**src/rtl/notgate_seq_ctrl_if.sv**
```systemverilog
// -----------------------------------------------------------------------------
// notgate_seq_ctrl_if
// Groups the control, stimulus/response and result signals of the inverter
// sweep controller into one bundle.
//   start, abort  : sweep request / cancel (master -> controller)
//   resp          : inverter lane outputs (master -> controller)
//   stim          : registered drive to the inverter lane inputs
//   busy, done    : sweep in progress / one-cycle completion pulse
//   pass          : last completed sweep had zero mismatches
//   err_cnt       : saturating mismatch count of the current/last sweep
//   fail_seen     : at least one mismatch in the current/last sweep
//   fail_vec      : stim value of the first mismatch
// -----------------------------------------------------------------------------
interface notgate_seq_ctrl_if #(
  parameter int WIDTH = 4
);
  logic             start;
  logic             abort;
  logic [WIDTH-1:0] resp;
  logic [WIDTH-1:0] stim;
  logic             busy;
  logic             done;
  logic             pass;
  logic [7:0]       err_cnt;
  logic             fail_seen;
  logic [WIDTH-1:0] fail_vec;

  // The side that requests sweeps and owns the inverter lanes
  modport master (
    output start, abort, resp,
    input  stim, busy, done, pass, err_cnt, fail_seen, fail_vec
  );

  // The sweep controller itself
  modport slave (
    input  start, abort, resp,
    output stim, busy, done, pass, err_cnt, fail_seen, fail_vec
  );
endinterface

```
**src/rtl/notgate_seq_ctrl.sv**
```systemverilog
// -----------------------------------------------------------------------------
// notgate_seq_ctrl
// Sweeps every WIDTH-bit pattern through a bank of inverter lanes. Each vector
// is driven for SETTLE_CYC cycles, then the lane outputs are compared against
// the bitwise inverse of the drive in a single CHECK cycle. Mismatches are
// counted (saturating at 255) and the first failing vector is captured.
// Ports:
//   clk   : rising-edge clock
//   rst_n : asynchronous active-low reset
//   bus   : notgate_seq_ctrl_if slave modport (start/abort/resp in,
//           stim/busy/done/pass/err_cnt/fail_seen/fail_vec out)
// -----------------------------------------------------------------------------
module notgate_seq_ctrl #(
  parameter int WIDTH      = 4,
  parameter int SETTLE_CYC = 2
) (
  input  logic                clk,
  input  logic                rst_n,
  notgate_seq_ctrl_if.slave   bus
);

  typedef enum logic [1:0] {
    IDLE,
    SETTLE,
    CHECK,
    DONE
  } state_e;

  localparam logic [WIDTH-1:0] ALL_ONES = '1;
  // Counter value seen in the final SETTLE cycle of a vector
  localparam logic [3:0]       LAST_CNT = 4'(SETTLE_CYC - 1);

  state_e           state_q, state_d;
  logic [WIDTH-1:0] stim_q, stim_d;
  logic [3:0]       cnt_q, cnt_d;
  logic [7:0]       err_cnt_q, err_cnt_d;
  logic             fail_seen_q, fail_seen_d;
  logic [WIDTH-1:0] fail_vec_q, fail_vec_d;
  logic             pass_q, pass_d;
  logic             mismatch;

  // Lanes are healthy when every output is the inverse of its drive
  assign mismatch = (bus.resp != ~stim_q);

  // State and result registers; reset clears everything including any
  // sweep in flight, so no done pulse can follow a reset
  always_ff @(posedge clk or negedge rst_n) begin
    if (!rst_n) begin
      state_q     <= IDLE;
      stim_q      <= '0;
      cnt_q       <= '0;
      err_cnt_q   <= '0;
      fail_seen_q <= 1'b0;
      fail_vec_q  <= '0;
      pass_q      <= 1'b0;
    end else begin
      state_q     <= state_d;
      stim_q      <= stim_d;
      cnt_q       <= cnt_d;
      err_cnt_q   <= err_cnt_d;
      fail_seen_q <= fail_seen_d;
      fail_vec_q  <= fail_vec_d;
      pass_q      <= pass_d;
    end
  end

  // Next-state and result update. Everything holds by default so results
  // stay visible in IDLE until the next accepted start.
  always_comb begin
    state_d     = state_q;
    stim_d      = stim_q;
    cnt_d       = cnt_q;
    err_cnt_d   = err_cnt_q;
    fail_seen_d = fail_seen_q;
    fail_vec_d  = fail_vec_q;
    pass_d      = pass_q;

    unique case (state_q)
      IDLE: begin
        // abort is meaningless here, so start always wins
        if (bus.start) begin
          state_d     = SETTLE;
          stim_d      = '0;
          cnt_d       = '0;
          err_cnt_d   = '0;
          fail_seen_d = 1'b0;
          fail_vec_d  = '0;
          pass_d      = 1'b0;
        end
      end

      SETTLE: begin
        if (bus.abort) begin
          state_d = IDLE;
          pass_d  = 1'b0;
        end else begin
          cnt_d = cnt_q + 4'd1;
          if (cnt_q == LAST_CNT) begin
            state_d = CHECK;
          end
        end
      end

      CHECK: begin
        // An aborted CHECK leaves the counters untouched
        if (bus.abort) begin
          state_d = IDLE;
          pass_d  = 1'b0;
        end else begin
          if (mismatch) begin
            if (err_cnt_q != 8'hFF) begin
              err_cnt_d = err_cnt_q + 8'd1;
            end
            if (!fail_seen_q) begin
              fail_seen_d = 1'b1;
              fail_vec_d  = stim_q;
            end
          end
          if (stim_q == ALL_ONES) begin
            // Last vector: stim stays at all-ones; the verdict includes
            // the mismatch (if any) just counted above
            state_d = DONE;
            pass_d  = (err_cnt_d == 8'd0);
          end else begin
            state_d = SETTLE;
            stim_d  = stim_q + WIDTH'(1);
            cnt_d   = '0;
          end
        end
      end

      DONE: begin
        state_d = IDLE;
      end

      default: begin
        state_d = IDLE;
      end
    endcase
  end

  assign bus.stim      = stim_q;
  assign bus.busy      = (state_q == SETTLE) || (state_q == CHECK);
  assign bus.done      = (state_q == DONE);
  assign bus.pass      = pass_q;
  assign bus.err_cnt   = err_cnt_q;
  assign bus.fail_seen = fail_seen_q;
  assign bus.fail_vec  = fail_vec_q;

endmodule
```
**src/flat_wrapper.sv**
```systemverilog
// flat-port wrapper written by rule: the top's interface ports become plain ports
module notgate_seq_ctrl_flat 
#(
  parameter int WIDTH      = 4,
  parameter int SETTLE_CYC = 2
)
  (clk, rst_n, bus_start, bus_abort, bus_resp, bus_stim, bus_busy, bus_done, bus_pass, bus_err_cnt, bus_fail_seen, bus_fail_vec);
  notgate_seq_ctrl_if #(.WIDTH(WIDTH)) bus_i ();
  input  logic clk;
  input  logic rst_n;
  input wire logic [$bits(bus_i.start)-1:0] bus_start;
  input wire logic [$bits(bus_i.abort)-1:0] bus_abort;
  input wire logic [$bits(bus_i.resp)-1:0] bus_resp;
  output wire logic [$bits(bus_i.stim)-1:0] bus_stim;
  output wire logic [$bits(bus_i.busy)-1:0] bus_busy;
  output wire logic [$bits(bus_i.done)-1:0] bus_done;
  output wire logic [$bits(bus_i.pass)-1:0] bus_pass;
  output wire logic [$bits(bus_i.err_cnt)-1:0] bus_err_cnt;
  output wire logic [$bits(bus_i.fail_seen)-1:0] bus_fail_seen;
  output wire logic [$bits(bus_i.fail_vec)-1:0] bus_fail_vec;
  assign bus_i.start = bus_start;
  assign bus_i.abort = bus_abort;
  assign bus_i.resp = bus_resp;
  assign bus_stim = bus_i.stim;
  assign bus_busy = bus_i.busy;
  assign bus_done = bus_i.done;
  assign bus_pass = bus_i.pass;
  assign bus_err_cnt = bus_i.err_cnt;
  assign bus_fail_seen = bus_i.fail_seen;
  assign bus_fail_vec = bus_i.fail_vec;
  notgate_seq_ctrl #(.WIDTH(WIDTH), .SETTLE_CYC(SETTLE_CYC)) u_core (.clk(clk), .rst_n(rst_n), .bus(bus_i));
endmodule
```
**config.mk**
```make
export PLATFORM = ihp-sg13g2
export DESIGN_NAME = notgate_seq_ctrl_flat
export DESIGN_NICKNAME = d
export VERILOG_FILES = /design/src/rtl/notgate_seq_ctrl_if.sv /design/src/rtl/notgate_seq_ctrl.sv /design/src/flat_wrapper.sv
export SDC_FILE = /design/constraint.sdc
export NUM_CORES = 1
export LEC_CHECK = 0
export BUFFER_PORTS_ARGS = -buffer_cell sg13g2_buf_2
export CAP_MARGIN = 20
export CORE_MARGIN = 20
export CORE_UTILIZATION = 55
export DETAILED_ROUTE_END_ITERATION = 6
export PLACE_DENSITY = 0.83
export SYNTH_ARGS = -nofsm -noshare
export SYNTH_HDL_FRONTEND = slang
export SYNTH_SLANG_ARGS = --single-unit
```
**constraint.sdc**
```tcl
create_clock -name clk -period 1.38 [get_ports clk]
set_input_delay 0.276 -clock clk [delete_from_list [all_inputs] [get_ports clk]]
set_output_delay 0.276 -clock clk [all_outputs]
set_load 0.05 [all_outputs]
```
==> impl_metrics.tcl, run 1 <==
set metrics [dict create \
    r2r_slack_ns 0.11 \
    clock_tree_root_driver_cell "sg13g2_buf_2" \
    grt_first_pass_wirelength_mm 7.416 \
    wl_metal4_um 150 \
    detail_route.wirelength_mm 4.612 \
    drtIter0Drc 99 \
    grt_setup_unrepaired "no" \
    register_bit_count_reported_by_yosys 24 \
    critPathMaxFanout 7 \
    final_common_cell "sg13g2_buf_2" \
    fin_setup_tns_ns 0 \
    number_of_max_fanout_violations_in_the_final_report 0 \
    synth_largest_area_cell "sg13g2_dfrbpq_1" \
    worst_r2r_startpoint "u_core.state_q[1]" \
    cap_violations 0 \
    synth_area_um2 2431 \
    numPortBuffers 27 \
    routedWlPerCell_um 24.27 \
    cts_resized 0 \
    h-tree-depth 2 \
    detail_route.wirelength.metal2_mm 2.490 \
    routed-via-count 1210 \
    holdWs_ns 0.2591 \
    grt_antenna_before_repair 0 \
    grt_max_degree 9 \
    r2r-end "u_core.cnt_q[1]" \
    layoutNonFillerInstCount 190 \
    post_synth_inst_count 153 \
    critical_path.startpoint_type "flip-flop" \
    drt_pass1_iterations 4 \
    clock.fmax_mhz 790.0 \
    path_class "flip-flop to flip-flop" \
    post-route-min-period_ns 1.266 \
    total_leakage_power_nw 90.93 \
    synth_nets 161 \
    layout-drive-gt1-share_pct 20.53 \
    report.final.hold_viol_count 0 \
    final-setup-viol-count 0 \
    cts-hold-fix-buffers 0 \
    design.final.nets 200 \
    fin_worst_skew_ns 0.008908 \
    arrival_ns 1.34 \
    synth_to_layout_area_growth_pct 12.46 \
    crit_end "u_core.cnt_q[1]" \
    global_router_s_overall_resource_usage_pct 5.873 \
    timing_max_transition_violations_final 0 \
    core-area_um2 4006 \
    yosysSeqAreaShare_pct 48.36 \
    synth_top_cell_area_share_pct 48.36 \
    chipWidth_um 106.5 \
    finalWorstSetupSlack_ns 0.1142 \
    number_of_global_route_vias_before_repair 1244 \
    clk_pin_slew_ns 0.07 \
    yosysUniqueCellTypes 28 \
    max_slew_headroom_at_the_worst_pin_pct 91.19 \
    initial_cell_density_of_the_core_pct 60.69 \
    gp_routability_congestion 0.5235 \
    dieArea_um2 11340 \
    grt_overflow_total 0 \
    power_density_nw_per_um2 648.5 \
    clk_latency_ns 0.20 \
    route.top_layer_used "Metal4" \
    synth-warning-count 1 \
    worst_setup_slack_after_placement_ns 0.1278 \
    worstPathRequired_ns 1.45 \
    placedCellCount 185 \
    insertedDiodeCount 0 \
    drcViolationCount 0 \
    post-layout-total-power_mw 1.773 \
    syn_area_per_cell_um2 15.89 \
    tritoncts_clock_tree "built" \
    r2r_cells 6 \
    final.fill_count 208 \
    vdd_drop_max_v 0.006843 \
    detailedPlacementHpwl_mm 3.633 \
    post_route_fraction_of_the_period_consumed_by_the_critical_path_pct 91.72 \
    cts_made_buffers 5 \
    max_slew.worst_pin.slew_ns 0.2208 \
    crit_start "u_core.state_q[1]" \
    wl_metal3_mm 1.972 \
    dr_vias_cell 6.368 \
    fin_util_pct 68.25 \
    placed_cell_areas_um2 2689 \
    run_status "completed" \
    hp-class "input pin to flip-flop" \
    die_h_um 106.5 \
    num_tap_cells 0 \
    pin_count 28 \
    cts_post_setup_buffers_inserted 0 \
    final_design_area_no_fill_um2 2734 \
    clock-sinks 24 \
    most-common-layout-cells "sg13g2_buf_2 (32), sg13g2_dfrbpq_1 (24), sg13g2_o21ai_1 (16)" \
    cp-end-kind "flip-flop" \
    num_rows 16 \
    cts.path.max_buffers 2 \
    drtAntennaViolNets 0 \
    synth.top_cells.by_area "sg13g2_dfrbpq_1 (48%), sg13g2_o21ai_1 (6.0%), sg13g2_nand2_1 (4.2%), sg13g2_a21oi_1 (4.1%), sg13g2_and2_1 (4.1%)" \
]
==> state kept, by name (all words and copies together) (netlist names) <==
register              cells
u_core.bus.fail_vec       4
u_core.bus.fail_seen      1
u_core.bus.pass           1
u_core.bus.err_cnt        8
u_core.cnt_q              4
u_core.state_q            2
u_core.bus.stim           4
==> where the power goes <==
| group | switching [mW] | internal, mW | total [mW] |
|---|---|---|---|
| registers | 0.0737 | 1.05 | 1.12 |
| clock network | 0.138 | 0.0726 | 0.211 |
| logic | 0.286 | 0.153 | 0.439 |
| total | 0.498 | 1.28 | 1.77 |
==> final cells by class <==
type	count	area [µm²]	area share [%]
clock buffer	5	45.36	1.659
sequential	24	1176	43.00
timing repair buffer	36	310.3	11.35
multi-input combinational	113	1138	41.61
inverter	12	65.32	2.389
==> worst max-delay path: stages (launching register included) <==
cell             delay, ns
sg13g2_dfrbpq_1       0.26
sg13g2_buf_1          0.12
sg13g2_nor2b_1        0.18
sg13g2_nand2_1        0.20
sg13g2_a21oi_1        0.22
sg13g2_o21ai_1        0.11
sg13g2_o21ai_1        0.05
==> cells by family (layout without fill, tap and decap cells) <==
kind of cell / after synthesis / count (layout) / synth area share, %
buf+inv: 16 / 53 / 4.851
mux: 6 / 6 / 4.627
simple gates: 65 / 65 / 24.33
compound gates: 38 / 38 / 15.44
flops: 24 / 24 / 48.36
xor+xnor: 4 / 4 / 2.388
==> synthesized netlist by cell type <==
cell type and number:
sg13g2_a21oi_2 1, sg13g2_mux2_2 2, sg13g2_buf_4 1, sg13g2_a21oi_1 11, sg13g2_nand2_2 1, sg13g2_nand4_1 5, sg13g2_nor2b_1 1, sg13g2_a221oi_1 1
sg13g2_nor3_1 4, sg13g2_o21ai_1 16, sg13g2_a22oi_1 7, sg13g2_inv_1 12, sg13g2_or2_1 2, sg13g2_mux2_1 4, sg13g2_nor4_1 2, sg13g2_and4_1 2
sg13g2_a21o_1 2, sg13g2_nand2_1 14, sg13g2_nor2_1 5, sg13g2_and4_2 1, sg13g2_nand3_1 7, sg13g2_and2_1 11, sg13g2_nand2b_1 8, sg13g2_xor2_1 4
sg13g2_dfrbpq_1 24, sg13g2_buf_8 1, sg13g2_nor2_2 2, sg13g2_buf_1 2
==> worst min path at each step <==
| stage | to | depth (start not counted) | slack, ns | startpoint |
|---|---|---|---|---|
| after CTS | u_core.state_q[1] | 2 | 0.26 | bus_abort |
| after global routing | u_core.state_q[1] | 2 | 0.25 | bus_abort |
| after floorplan | u_core.cnt_q[3] | 1 | 0.27 | u_core.cnt_q[3] |
| after detailed placement | u_core.cnt_q[3] | 1 | 0.29 | u_core.cnt_q[3] |
| after global placement | u_core.cnt_q[3] | 1 | 0.29 | u_core.cnt_q[3] |
| final | u_core.state_q[1] | 2 | 0.26 | bus_abort |
==> routing by layer <==
layer   vias to the layer above  GRT usage [%]
Metal1                      628              -
Metal3                       42          8.981
Metal5                        -              0
Metal2                      540          14.93
Metal4                        0         0.3940
Power figures use the tool's default switching activity.
==> run 2, diff against run 1 <==
--- a/config.mk
+++ b/config.mk
@@ -8,9 +8,9 @@
 export BUFFER_PORTS_ARGS = -buffer_cell sg13g2_buf_2
 export CAP_MARGIN = 20
 export CORE_MARGIN = 20
-export CORE_UTILIZATION = 55
+export CORE_UTILIZATION = 30
 export DETAILED_ROUTE_END_ITERATION = 6
-export PLACE_DENSITY = 0.83
+export PLACE_DENSITY = 0.5
 export SYNTH_ARGS = -nofsm -noshare
 export SYNTH_HDL_FRONTEND = slang
 export SYNTH_SLANG_ARGS = --single-unit
==> impl_metrics.tcl, run 2 (same netlist as run 1, synthesis figures left out) <==
set metrics [dict create \
    dieArea_um2 16910 \
    tritoncts_clock_tree "built" \
    max_slew.worst_pin.slew_ns 0.2257 \
    hp-start "bus_abort" \
    clock_tree_root_driver_cell "sg13g2_buf_4" \
    die_h_um 130.0 \
    num_tap_cells 0 \
    max_slew_headroom_at_the_worst_pin_pct 91.00 \
    r2r-end "u_core.bus.err_cnt[4]" \
    clock.fmax_mhz 820.4 \
    detailedPlacementHpwl_mm 3.887 \
    min_to "u_core.state_q[1]" \
    largest_register_ffs 8 \
    clk_pin_slew_ns 0.05 \
    initial_cell_density_of_the_core_pct 31.16 \
    most-common-layout-cells "sg13g2_buf_2 (27), sg13g2_dfrbpq_1 (24), sg13g2_o21ai_1 (16)" \
    arrival_ns 1.28 \
    critPathMaxFanout 8 \
    cts_resized 0 \
    cts-hold-fix-buffers 0 \
    grt_first_pass_wirelength_mm 7.948 \
    h-tree-depth 2 \
    clock-sinks 24 \
    final-seq-area_um2 1176 \
    worstPathRequired_ns 1.45 \
    detail_route.wirelength_mm 4.980 \
    final.fill_count 530 \
    synth_to_layout_area_growth_pct 13.88 \
    r2r_cells 6 \
    number_of_max_fanout_violations_in_the_final_report 0 \
    gp_routability_congestion 0.5014 \
    fin_worst_skew_ns 0.004527 \
    post_route_fraction_of_the_period_consumed_by_the_critical_path_pct 88.32 \
    drcViolationCount 0 \
    clk_latency_ns 0.19 \
    design.final.nets 201 \
    vdd_drop_max_v 0.003898 \
    chipWidth_um 130.0 \
    cp-end-kind "flip-flop" \
    drtIter0Drc 54 \
    timing_max_transition_violations_final 0 \
    critical_path.startpoint_type "flip-flop" \
    layout-drive-gt1-share_pct 20.42 \
    final_common_cell "sg13g2_buf_2" \
    fin_setup_tns_ns 0 \
    routed-via-count 1180 \
    routedWlPerCell_um 26.07 \
    numPortBuffers 27 \
    cap_violations 0 \
    grt_antenna_before_repair 0 \
    r2r_slack_ns 0.16 \
    grt_setup_unrepaired "no" \
    drtAntennaViolNets 0 \
    drt_pass1_iterations 4 \
    total_leakage_power_nw 322.1 \
    final-setup-viol-count 0 \
    cts.path.max_buffers 2 \
    pin_count 28 \
    insertedDiodeCount 0 \
    grt_max_degree 9 \
    num_rows 23 \
    layoutNonFillerInstCount 191 \
    worstHoldPathCells 2 \
    number_of_global_route_vias_before_repair 1263 \
    cts_post_setup_buffers_inserted 0 \
    post-route-min-period_ns 1.219 \
    power_density_nw_per_um2 670.3 \
    report.final.hold_viol_count 0 \
    total_area_of_multi_input_combinational_cells_um2 1138 \
    cts_made_buffers 5 \
    worst_r2r_startpoint "u_core.bus.stim[1]" \
    path_class "flip-flop to flip-flop" \
    run_status "completed" \
    global_router_s_overall_resource_usage_pct 4.148 \
    grt_overflow_total 0 \
    dr_vias_cell 6.178 \
    placedCellCount 186 \
    core-area_um2 7804 \
    hp-class "input pin to flip-flop" \
]
==> run 2: cell count changes in the layout (fill, tap and decap cells not counted) <==
cell / before / now
sg13g2_buf_4: 0 / 5
sg13g2_buf_1: 9 / 10
sg13g2_buf_2: 32 / 27
==> run 2: worst max-delay path by stage <==
stage / slack [ns] / cells past startpoint / end / startpoint
2_1_floorplan: 0.08 / 6 / u_core.bus.err_cnt[4] / u_core.bus.stim[1]
3_3_place_gp: 0.16 / 6 / u_core.bus.fail_vec[0] / bus_abort
3_5_place_dp: 0.14 / 7 / u_core.bus.fail_vec[0] / bus_resp[1]
4_1_cts: 0.15 / 6 / u_core.bus.err_cnt[4] / u_core.bus.stim[1]
5_1_grt: 0.07 / 6 / u_core.bus.err_cnt[5] / u_core.bus.stim[1]
6_report: 0.16 / 6 / u_core.bus.err_cnt[4] / u_core.bus.stim[1]
==> run 2: area by class of cell <==
class,instances,share of cell area (%)
multi-input combinational,113,41.09
clock buffer,5,2.621
sequential,24,42.46
inverter,12,2.359
timing repair buffer,37,11.47
==> run 2: worst max-delay path, cell delays in order, from the launching register on <==
cell	delay (ns)
sg13g2_dfrbpq_1	0.28
sg13g2_xor2_1	0.15
sg13g2_nand4_1	0.12
sg13g2_buf_1	0.15
sg13g2_and2_1	0.17
sg13g2_a21o_1	0.14
sg13g2_a22oi_1	0.08
==> run 2: routing by layer <==
metal / GRT usage [%] / vias to the layer above / wire, µm
Metal1: - / 636 / -
Metal5: 0 / - / 0
Metal3: 6.708 / 7 / 2279
Metal4: 0.02769 / 0 / 41
Metal2: 10.33 / 537 / 2659
==> run 2: stage by stage <==
step	instance area, µm²	power (mW)	util [%]	hold slack, ns	setup slack [ns]
2_1_floorplan	2431	1.456	-	0.2717	0.08087
3_3_place_gp	2696	1.584	34.55	0.2861	0.1576
3_5_place_dp	2696	1.593	34.55	0.2897	0.1437
4_1_cts	2769	1.874	35.48	0.2754	0.1524
5_1_grt	2769	1.947	35.48	0.2763	0.07112
6_report	2769	1.856	35.48	0.2748	0.1611
==> run 2: where the power goes <==
part / internal, mW / switching, mW
registers: 1.06 / 0.0709
clock network: 0.134 / 0.148
logic: 0.156 / 0.291
